$ cat config.mk
export PLATFORM = ihp-sg13g2
export DESIGN_NAME = fetch_unit_flat
export DESIGN_NICKNAME = d
export VERILOG_FILES = /design/src/rtl/fetch_unit_if.sv /design/src/rtl/fetch_unit.sv /design/src/flat_wrapper.sv
export SDC_FILE = /design/constraint.sdc
export NUM_CORES = 1
export LEC_CHECK = 0
export ABC_AREA = 1
export BUFFER_PORTS_ARGS = -buffer_cell sg13g2_buf_2
export CAP_MARGIN = 20
export CORE_MARGIN = 25
export CORE_UTILIZATION = 50
export CTS_BUF_LIST = sg13g2_buf_16
export DETAILED_ROUTE_END_ITERATION = 12
export PLACE_DENSITY = 0.86
export SYNTH_ARGS = -nofsm -noshare
export SYNTH_HDL_FRONTEND = slang
export SYNTH_SLANG_ARGS = --single-unit
$ cat constraint.sdc
create_clock -name clk -period 3 [get_ports clk]
set_input_delay 0.15 -clock clk [delete_from_list [all_inputs] [get_ports clk]]
set_output_delay 0.15 -clock clk [all_outputs]
set_load 0.03 [all_outputs]
$ cat src/rtl/fetch_unit_if.sv
// Fetch-unit signal bundle: instruction-memory request/response, redirect and decode handshake.
// master = fetch unit side, slave = memory/decode environment side.
interface fetch_unit_if;
  logic [31:0] imem_pc_op;
  logic [31:0] imem_instr_ip;
  logic        redirect_ip;
  logic [31:0] redirect_pc_ip;
  logic        if_valid_op;
  logic [31:0] if_pc_op;
  logic [31:0] if_instr_op;
  logic        if_ready_ip;

  modport master (
    output imem_pc_op, if_valid_op, if_pc_op, if_instr_op,
    input  imem_instr_ip, redirect_ip, redirect_pc_ip, if_ready_ip
  );

  modport slave (
    input  imem_pc_op, if_valid_op, if_pc_op, if_instr_op,
    output imem_instr_ip, redirect_ip, redirect_pc_ip, if_ready_ip
  );
endinterface

$ cat src/rtl/fetch_unit.sv
// Instruction-fetch front end: issues one read per cycle to a 1-cycle memory, buffers
// returned words with their PCs in a small FIFO and hands them to decode; supports redirect.
module fetch_unit #(
  parameter logic [31:0] RESET_PC  = 32'h0000_0000,
  parameter int unsigned BUF_DEPTH = 2
) (
  input logic          clk,
  input logic          rst,
  fetch_unit_if.master bus
);

  localparam int unsigned PtrW = (BUF_DEPTH > 1) ? $clog2(BUF_DEPTH) : 1;
  localparam int unsigned CntW = PtrW + 1;
  localparam logic [31:0] Nop  = 32'h0000_0013;

  logic [31:0]     pc_q;
  logic [31:0]     issued_pc_q;
  logic            issue_q;
  logic [CntW-1:0] count_q;
  logic [PtrW-1:0] wr_ptr_q;
  logic [PtrW-1:0] rd_ptr_q;
  logic [31:0]     pc_mem    [BUF_DEPTH];
  logic [31:0]     instr_mem [BUF_DEPTH];

  logic [31:0]     fetch_pc;
  logic            head_valid;
  logic            pop;
  logic            push;
  logic            issue;
  logic [CntW-1:0] credit;

  always_comb begin
    fetch_pc   = bus.redirect_ip ? {bus.redirect_pc_ip[31:2], 2'b00} : pc_q;
    head_valid = (count_q != '0);
    pop        = head_valid & bus.if_ready_ip & ~bus.redirect_ip;
    push       = issue_q & ~bus.redirect_ip;
    // Occupancy including the word still in flight; pop implies count_q >= 1, so no underflow.
    credit     = count_q + CntW'(issue_q) - CntW'(pop);
    issue      = bus.redirect_ip | (credit < CntW'(BUF_DEPTH));
  end

  assign bus.imem_pc_op  = fetch_pc;
  assign bus.if_valid_op = head_valid;
  assign bus.if_pc_op    = head_valid ? pc_mem[rd_ptr_q] : 32'h0;
  assign bus.if_instr_op = head_valid ? instr_mem[rd_ptr_q] : Nop;

  always_ff @(posedge clk or posedge rst) begin
    if (rst) begin
      pc_q        <= RESET_PC;
      issued_pc_q <= 32'h0;
      issue_q     <= 1'b0;
    end else begin
      issue_q <= issue;
      if (issue) begin
        pc_q        <= fetch_pc + 32'd4;
        issued_pc_q <= fetch_pc;
      end
    end
  end

  always_ff @(posedge clk or posedge rst) begin
    if (rst) begin
      count_q  <= '0;
      wr_ptr_q <= '0;
      rd_ptr_q <= '0;
    end else if (bus.redirect_ip) begin
      count_q  <= '0;
      wr_ptr_q <= '0;
      rd_ptr_q <= '0;
    end else begin
      if (push) wr_ptr_q <= wr_ptr_q + PtrW'(1);
      if (pop)  rd_ptr_q <= rd_ptr_q + PtrW'(1);
      if (push && !pop)      count_q <= count_q + CntW'(1);
      else if (pop && !push) count_q <= count_q - CntW'(1);
    end
  end

  // Storage needs no reset: entries are only read while count_q marks them valid.
  always_ff @(posedge clk) begin
    if (push) begin
      pc_mem[wr_ptr_q]    <= issued_pc_q;
      instr_mem[wr_ptr_q] <= bus.imem_instr_ip;
    end
  end

  a_no_overflow: assert property (@(posedge clk) disable iff (rst)
    (push && !pop) |-> (count_q < CntW'(BUF_DEPTH)));

endmodule

$ cat src/flat_wrapper.sv
// flat-port wrapper written by rule: the top's interface ports become plain ports
module fetch_unit_flat 
#(
  parameter logic [31:0] RESET_PC  = 32'h0000_0000,
  parameter int unsigned BUF_DEPTH = 2
)
  (clk, rst, bus_imem_pc_op, bus_if_valid_op, bus_if_pc_op, bus_if_instr_op, bus_imem_instr_ip, bus_redirect_ip, bus_redirect_pc_ip, bus_if_ready_ip);
  fetch_unit_if bus_i ();
  input logic clk;
  input logic rst;
  output wire logic [$bits(bus_i.imem_pc_op)-1:0] bus_imem_pc_op;
  output wire logic [$bits(bus_i.if_valid_op)-1:0] bus_if_valid_op;
  output wire logic [$bits(bus_i.if_pc_op)-1:0] bus_if_pc_op;
  output wire logic [$bits(bus_i.if_instr_op)-1:0] bus_if_instr_op;
  input wire logic [$bits(bus_i.imem_instr_ip)-1:0] bus_imem_instr_ip;
  input wire logic [$bits(bus_i.redirect_ip)-1:0] bus_redirect_ip;
  input wire logic [$bits(bus_i.redirect_pc_ip)-1:0] bus_redirect_pc_ip;
  input wire logic [$bits(bus_i.if_ready_ip)-1:0] bus_if_ready_ip;
  assign bus_imem_pc_op = bus_i.imem_pc_op;
  assign bus_if_valid_op = bus_i.if_valid_op;
  assign bus_if_pc_op = bus_i.if_pc_op;
  assign bus_if_instr_op = bus_i.if_instr_op;
  assign bus_i.imem_instr_ip = bus_imem_instr_ip;
  assign bus_i.redirect_ip = bus_redirect_ip;
  assign bus_i.redirect_pc_ip = bus_redirect_pc_ip;
  assign bus_i.if_ready_ip = bus_if_ready_ip;
  fetch_unit #(.RESET_PC(RESET_PC), .BUF_DEPTH(BUF_DEPTH)) u_core (.clk(clk), .rst(rst), .bus(bus_i));
endmodule
# After elaboration in Yosys (flattened, before gate mapping)

Memory sizes are Yosys's and may differ from the RTL's.
Cells that the tools add are included.
W data, S select, Z words.

Register bits: 69
Memory bits (writable): 128
Input bits: 68
Output and inout port bits: 97
Logic and storage cells: 41
Memories: 2

Add/sub/neg operators: 7
Magnitude comparators: 1
Mux-type cells: 12
Bitwise logic cells: 5
Reductions and logical operators: 8

Memories:

| memory           | depth | width | read ports | clocked after Yosys merged registers in | wr ports | line             | text |
|---|---|---|---|---|---|---|---|
| u_core.instr_mem | 2     | 32    | 1          | 0                                       | 1        | fetch_unit.sv:23 | `logic [31:0] instr_mem [BUF_DEPTH];` |
| u_core.pc_mem    | 2     | 32    | 1          | 0                                       | 1        | fetch_unit.sv:22 | `logic [31:0] pc_mem [BUF_DEPTH];` |

Operators with widths:

| kind                    | number |
|---|---|
| $mux W32                | 3 |
| $add A32 B3 Y32 const B | 1 |
| $mux W1                 | 6 |
| $mux W2                 | 3 |
| $reduce_bool A2 Y1      | 3 |
| $and A1 B1 Y1           | 3 |
| $reduce_bool A3 Y1      | 1 |
| $add A1 B1 Y1 const B   | 2 |
| $add A2 B1 Y2           | 1 |
| $add A2 B1 Y2 const B   | 1 |
| $logic_and A1 B1 Y1     | 2 |
| $logic_not A1 Y1        | 2 |
| $lt A2 B2 Y1 const B    | 1 |
| $sub A2 B1 Y2           | 1 |
| $sub A2 B1 Y2 const B   | 1 |
| $not A1 Y1              | 1 |
| $or A1 B1 Y1            | 1 |

# Longest topological paths before layout

Gate-level depths: netlist of run 1.

Word-level depth: 7
Mapped depth: 18
Mapped depth without buffers: 18

# Least setup slack after synthesis of run 1

Ideal clock, no wire load.

Kind: input to register
Start: in bus_redirect_ip
End: reg u_core.pc_q[29]
Library setup time: 0.118 ns
Arrival: 2.112 ns
Data required time: 2.882 ns
Setup slack: 0.770 ns
Stages: 17
Buffers on the path: 3
Cell sequence: buf_16 > buf_4 > o21ai_1 > buf_2 > nand4_1 > nor3_2 > nand4_1 > nor3_2 > nand3_1 > nor3_2 > nand3_1 > nor3_2 > nand3_1 > nor3_2 > nor2b_1 > nand2_2 > nand2_2

Elaborated cells between the ends (all ways): 7
Those cells by class: 2 x add/sub; 1 x order compare; 1 x mux; 3 x bitwise

RTL lines:

| what                        | line               | text |
|---|---|---|
| start: declaration          | flat_wrapper.sv:16 | `input wire logic [$bits(bus_i.redirect_ip)-1:0] bus_redirect_ip;` |
| $mux W32                    | fetch_unit.sv:33   | `fetch_pc = bus.redirect_ip ? {bus.redirect_pc_ip[31:2], 2'b00} : pc_q;` |
| named net bus_imem_pc_op[7] | flat_wrapper.sv:11 | `output wire logic [$bits(bus_i.imem_pc_op)-1:0] bus_imem_pc_op;` |
| $add A32 B3 Y32             | fetch_unit.sv:55   | `pc_q <= fetch_pc + 32'd4;` |
| end signal: assignment      | fetch_unit.sv:55   |  |
| end: declaration            | fetch_unit.sv:16   | `logic [31:0] pc_q;` |

The timed path passes the listed nets, and every way through them passes these cells.
A chain may end at the register's enable or synchronous reset.

# Worst setup path after layout of run 1

Start: reg u_core.pc_q[3]
End: reg u_core.pc_q[29]

Word-level cells in the longest chain between the ends: 2

Ends and longest elaborated chain:

| what            | line |
|---|---|
| $mux W32        | fetch_unit.sv:33 |
| $add A32 B3 Y32 | fetch_unit.sv:55 |

Every way passes these cells.

==> results of run 1 <==
area by class of cell:
cell class                      instances  area [um2]
Timing Repair Buffer                  274        2283
Fill cell                            1570       11430
Multi-Input combinational cell        674        5781
Clock inverter                          3       16.33
Inverter                              193        1056
Tie cell                              128       929.0
Sequential cell                       195        9553
Clock buffer                           49        2223
worst register-to-register path: stages, from the launching register on:
cell and delay, ns:
dfrbpq_1 0.19, nand2_1 0.07, nand2_2 0.06, nand2_2 0.08, nor3_2 0.11, nand4_1 0.26, nor3_2 0.18, nand4_1 0.26
nor3_2 0.23, nand3_1 0.20, nor3_2 0.11, nand3_1 0.25, nor3_2 0.14, nand3_1 0.20, nor3_2 0.12, nor2b_1 0.06
nand2_2 0.04, nand2_2 0.04
report_power, final:
group	internal [W]	switching, W
registers	0.00513	0.000355
logic	0.000992	0.00215
clock network	0.00237	0.000920
layout by cell type (no fill, tap or decap), drive strengths merged, types with 5 or more instances in the layout:
cell and n:
a21oi 84, buf 323, dfrbpq 195, inv 196, nand2 223, nand2b 24, nand3 30, nand4 5
nor2 40, nor3 10, o21ai 241, tiehi 128, xnor2 5
sequential cells by signal, summed over array words and instances, names as in the netlist:
register            count
u_core.count_q          2
u_core.instr_mem       64
u_core.issue_q          1
u_core.issued_pc_q     32
u_core.pc_mem          64
u_core.pc_q            30
u_core.rd_ptr_q         1
u_core.wr_ptr_q         1
worst max path at each step:
stage                          startpoint              end  slack (ns)  depth (start not counted)
after floorplan           bus_redirect_ip  u_core.pc_q[29]        0.77                         17
after global placement    bus_redirect_ip  u_core.pc_q[29]        0.29                         17
after detailed placement  bus_redirect_ip  u_core.pc_q[29]        0.20                         18
after CTS                  u_core.pc_q[3]  u_core.pc_q[29]        0.34                         17
after global routing       u_core.pc_q[4]  u_core.pc_q[28]       0.008                         16
final                      u_core.pc_q[3]  u_core.pc_q[29]        0.29                         17
cells by family (layout without fill, tap and decap cells):
family | after synthesis | after routing | synth area share [%]
AO/OA/AOI/OAI | 328 | 328 | 17.60
other | 1 | 128 | 0.04278
flip-flops | 195 | 195 | 56.30
AND/OR/NAND/NOR | 340 | 340 | 15.96
buffers and inverters | 265 | 519 | 9.582
XOR/XNOR | 6 | 6 | 0.5133
through the flow:
step,utilization [%],cell area (um2),instances
final,65.65,21840,1516
after global routing,65.65,21840,1516
after CTS,65.65,21840,1516
after detailed placement,58.92,19600,1464
after global placement,58.92,19600,1464
after floorplan,-,17890,1262
metal layers:
layer   GRT usage, %  wire, um
Metal2         21.06     18240
Metal3         13.65     16010
Metal4       0.03187       903
Metal5             0        16
Yosys cell counts, drive strengths merged:
master,number
xor2,1
inv,193
a21oi,84
xnor2,5
nand2,223
a21o,3
nand3b,2
nand3,30
nor3,10
nor2,40
nor2b,3
nand2b,24
dfrbpq,195
buf,72
and2,1
or2,2
nand4,5
tiehi,1
o21ai,241
==> results.ini, run 1 <==
[clock_network]
hold_buffers = 0
cts-root-buf = buf_16
post-cts-setup-buffer-count = 0
cts.sinks = 195
htree_levels = 5
clock_path_buffers = 3
insertion_delay_ns = 0.29
ctsResizeCount = 0
numCtsBuffers = 49
cts_tree = done
path_clk_slew_ns = 0.02

[sta]
setup_ws_ns = 0.2892
drv_fanout = 1
slew_viol_final = 0
fmax_mhz = 368.9
rsz0062_at_grt = no
slew_headroom_pct = 88.73
setup_viol = 0
fin_crit_ns = 2.711
fin_skew_ns = 0.004994
tightest_slew_ns = 0.2827
hold_viol = 0
final.setup.tns_ns = 0
hold_slack_ns = 0.05374
fin_crit_sh_pct = 90.36

[critical_path]
reg2reg_to = u_core.pc_q[29]
start_kind = register
cp_data_arrival_time_ns = 2.88
crit-reg2reg-launch = u_core.pc_q[3]
cp.required_ns = 3.17
cp_top_family = simple AND/OR/NAND/NOR gates
crit_fanout = 4
cp_common_cell = nor3_2
path_cells = nand2_1 > nand2_2 > nand2_2 > nor3_2 > nand4_1 > nor3_2 > nand4_1 > nor3_2 > nand3_1 > nor3_2 > nand3_1 > nor3_2 > nand3_1 > nor3_2 > nor2b_1 > nand2_2 > nand2_2
crit_path_end_kind = register
critical-path-max-stage-delay_ns = 0.26
cp_num_buf_inv = 0
reg2reg_slack_ns = 0.29
cp_slowest_cell = nand4_1
crit_type = register to register
reg2reg_depth = 17

[routing]
via_count = 8195
finalWirelength_mm = 35.17
antenna_left = 0
firstDrtPassIters = 4
drtIter0Drc = 493
drc = 0
drt-vias-per-instance = 5.406
wl_per_cell_um = 23.20

[place]
port_buffers = 162
place.gp.congestion = 0.5783
post-dp-hpwl_mm = 27.17
dp_slack_ns = 0.2007

[worst_hold_path]
min_from = bus_imem_instr_ip[28]
worstHoldPathCells = 3
worstHoldPathType = input port to register
hold-path-endpoint = u_core.instr_mem[0][28]

[die]
rows = 48
chipWidth_um = 234.2
tap_cells = 0
die-area_um2 = 54850
start_util_pct = 51.00
coreArea_um2 = 33270
io_pins = 165
die_y_um = 234.2

[layout]
insertedDiodeCount = 0
areaGrowthSynthToFinish_pct = 28.72
drive_gt1_share_pct = 14.97
nets = 1583

[synth]
seq_area_frac_synth_pct = 56.30
avgSynthCellArea_um2 = 14.95
syn_inst = 1135
ys_warn_count = 1
synth_cell_types = 25
yosys.area.top_type_share_pct = 56.30
synth_area_leaders = dfrbpq_1, o21ai_1, nand2_1
synth_area_um2 = 16970
yosys.area.top_type = dfrbpq_1
synth-seq-cells = 195

[global_routing]
grt_remaining_overflow = 0
grt_pass1_wl_mm = 54.80
grt_max_degree = 17
grt_pass1_vias = 8235
grt_use_total_pct = 8.493
antenna_found_initial = 0

[run]
maxCapViolCount = 0

[run_status]
outcome = finished with violations
violations = fanout limit

[power]
power-per-cell-area_nw_per_um2 = 545.7
cellLeakagePower_nw = 885.2
ir_worst_vdd_uv = 10310
fin_total_pwr_w = 0.01192

Power figures use the tool's default switching activity.
==> run 2: changes to the inputs <==
--- a/config.mk
+++ b/config.mk
@@ -12,7 +12,9 @@
 export CORE_UTILIZATION = 50
 export CTS_BUF_LIST = sg13g2_buf_16
 export DETAILED_ROUTE_END_ITERATION = 12
+export GPL_TIMING_DRIVEN = 0
 export PLACE_DENSITY = 0.86
+export SLEW_MARGIN = 20
 export SYNTH_ARGS = -nofsm -noshare
 export SYNTH_HDL_FRONTEND = slang
 export SYNTH_SLANG_ARGS = --single-unit
==> run 2 against run 1 <==
The flow still finishes with violations (fanout limit). Clock skew rose by 0.00066 ns. Combinational power up 8.0%. Sequential power is essentially flat. Cell area is 1.7% higher. Wire length up 19%. Worst hold slack got worse by 0.0019 ns. Power increased by 2.2%. Critical path type is now input port to register. Largest cell class unchanged.
==> results.ini, run 2 (same netlist as run 1, synthesis figures left out) <==
[die]
tap_cells = 0  ; unchanged
io_pins = 165  ; unchanged
coreArea_um2 = 33270  ; unchanged
rows = 48  ; unchanged
die_y_um = 234.2  ; unchanged
start_util_pct = 51.00  ; unchanged
die-area_um2 = 54850  ; unchanged
chipWidth_um = 234.2  ; unchanged

[global_routing]
antenna_found_initial = 0  ; unchanged
grt_max_degree = 17  ; unchanged
grt_remaining_overflow = 0  ; unchanged
grt_use_total_pct = 10.00  ; +1.5 points
grt_pass1_wl_mm = 62.64  ; +14%
grt_pass1_vias = 8771  ; +6.5%

[clock_network]
path_clk_slew_ns = 0.02  ; about the same
hold_buffers = 0  ; unchanged
htree_levels = 5  ; unchanged
cts-root-buf = buf_16
clock_path_buffers = 3  ; unchanged
numCtsBuffers = 49  ; unchanged
cts_tree = done
insertion_delay_ns = 0.29  ; about the same
cts.sinks = 195  ; unchanged

[sta]
final.setup.tns_ns = 0  ; unchanged
fmax_mhz = 357.7  ; -3.0%
slew_headroom_pct = 87.90  ; -0.83 points
hold_slack_ns = 0.05180  ; -0.001933 ns
fin_crit_sh_pct = 93.18  ; +2.8 points
fin_skew_ns = 0.005656  ; +0.0006617 ns
slew_viol_final = 0  ; unchanged
setup_viol = 0  ; unchanged
drv_fanout = 1  ; unchanged
rsz0062_at_grt = no
tightest_slew_ns = 0.3034  ; +0.02071 ns
fin_crit_ns = 2.795  ; +0.08470 ns
hold_viol = 0  ; unchanged

[power]
cellLeakagePower_nw = 857.3  ; -3.2%
ir_worst_vdd_uv = 7981  ; -23%
power-per-cell-area_nw_per_um2 = 548.4  ; +0.48%

[critical_path]
cp_data_arrival_time_ns = 2.96  ; +0.08 ns
reg2reg_depth = 19  ; +2
reg2reg_to = u_core.pc_q[29]
crit_type = input port to register
crit-reg2reg-launch = u_core.pc_q[3]
crit_path_end_kind = register
cp_slowest_cell = nand3_1
start_kind = input port
cp.required_ns = 3.17  ; about the same
path_cells = buf_2 > buf_16 > buf_1 > buf_4 > buf_1 > o21ai_1 > buf_2 > nand4_1 > buf_2 > nor3_2 > nand4_1 > buf_2 > nor3_2 > nand3_1 > nor3_2 > nand3_1 > nor3_2 > nand3_1 > nor3_2 > nor2b_1 > nand2_2 > nand2_2
crit_fanout = 8  ; +4
reg2reg_slack_ns = 0.38  ; +0.09 ns
cp_common_cell = nor3_2
critical-path-max-stage-delay_ns = 0.24  ; -0.02 ns

[layout]
multi_input_area_um2 = 5781  ; unchanged
ff_latch_area_um2 = 9553  ; unchanged
mostFrequentLayoutCells = o21ai_1, nand2_1, inv_1, dfrbpq_1, buf_2
areaGrowthSynthToFinish_pct = 30.91
fillers = 1600  ; +1.9%
final_common_cell = o21ai_1
drive_gt1_share_pct = 14.87  ; -0.10 points
reg_top3 = u_core.instr_mem: 64 flops, u_core.pc_mem: 64 flops, u_core.issued_pc_q: 32 flops
final_cell_count_no_fill = 1560  ; +2.9%
insertedDiodeCount = 0  ; unchanged
nets = 1627  ; +2.8%

[routing]
finalWirelength_mm = 41.83  ; +19%
drc = 0  ; unchanged
drtIter0Drc = 607  ; +23%
drt-vias-per-instance = 5.664  ; +4.8%
via_count = 8836  ; +7.8%
wl_per_cell_um = 26.81  ; +16%
firstDrtPassIters = 5  ; +1
antenna_left = 0  ; unchanged

[place]
post-dp-hpwl_mm = 31.99  ; +18%
dp.cells = 1504  ; +2.7%
place.gp.congestion = 0.5738  ; -0.78%
port_buffers = 162  ; unchanged

[run_status]
outcome = finished with violations
violations = fanout limit

[worst_hold_path]
hold-path-endpoint = u_core.instr_mem[0][4]
worstHoldPathCells = 3  ; unchanged
min_from = bus_imem_instr_ip[4]
worstHoldPathType = input port to register

[run]
maxCapViolCount = 0  ; unchanged

-- run 2: cell count changes in the layout (fill, tap and decap cells not counted) --
cell,previous run,this run
buf_16,49,50
buf_2,162,165
buf_1,112,151
buf_4,0,1
-- run 2: cell type report --
| type | count | area share [%] |
|---|---|---|
| multi-input combinational | 674 | 26.03 |
| buffer | 72 | 2.565 |
| clock inverter | 3 | 0.07352 |
| tie | 128 | 4.183 |
| sequential | 195 | 43.01 |
| inverter | 193 | 4.755 |
| clock buffer | 49 | 10.01 |
| timing repair buffer | 246 | 9.378 |
-- run 2: worst max-delay path by stage --
stage / startpoint / end / slack, ns
6_report: bus_redirect_ip / u_core.pc_q[29] / 0.20
4_1_cts: bus_redirect_ip / u_core.pc_q[29] / 0.13
3_3_place_gp: bus_redirect_ip / u_core.pc_q[29] / 0.29
3_5_place_dp: bus_redirect_ip / u_core.pc_q[29] / -0.11
5_1_grt: bus_redirect_ip / u_core.pc_q[29] / 0.04
2_1_floorplan: bus_redirect_ip / u_core.pc_q[29] / 0.77
-- run 2: stage by stage --
| step | utilization, % | instance area (um2) | setup WS, ns | total power, W |
|---|---|---|---|---|
| 6_report | 66.76 | 22210 | 0.2045 | 0.01218 |
| 5_1_grt | 66.76 | 22210 | 0.03706 | 0.01273 |
| 4_1_cts | 66.66 | 22180 | 0.1314 | 0.01220 |
| 3_5_place_dp | 59.93 | 19940 | -0.1147 | 0.008827 |
| 3_3_place_gp | 58.19 | 19360 | 0.2890 | 0.008518 |
| 2_1_floorplan | - | 17890 | 0.7700 | 0.007487 |
-- run 2: timing repair --
item / 4_1_cts / 5_1_grt
endpoints found under the setup margin: 0 / 6
setup buffers: 0 / 4
resized for setup: 0 / 0
-- run 2: per-layer routing --
metal	vias up	wire length, um	global-route usage (%)
Metal5	-	3	0
Metal4	2	2322	0.4939
Metal1	4486	-	-
Metal2	4005	21390	25.37
Metal3	343	18110	15.27
-- run 2: report_power, final --
group          internal [W]  total (W)  switching [W]
logic               0.00104    0.00339        0.00234
registers           0.00513    0.00549       0.000356
clock network       0.00237    0.00330       0.000936
-- run 2: critical path: cells and delay by family --
| family | cells | cell delay, ns |
|---|---|---|
| simple gates | 13 | 1.74 |
| buf+inv | 8 | 0.95 |
| compound gates | 1 | 0.13 |
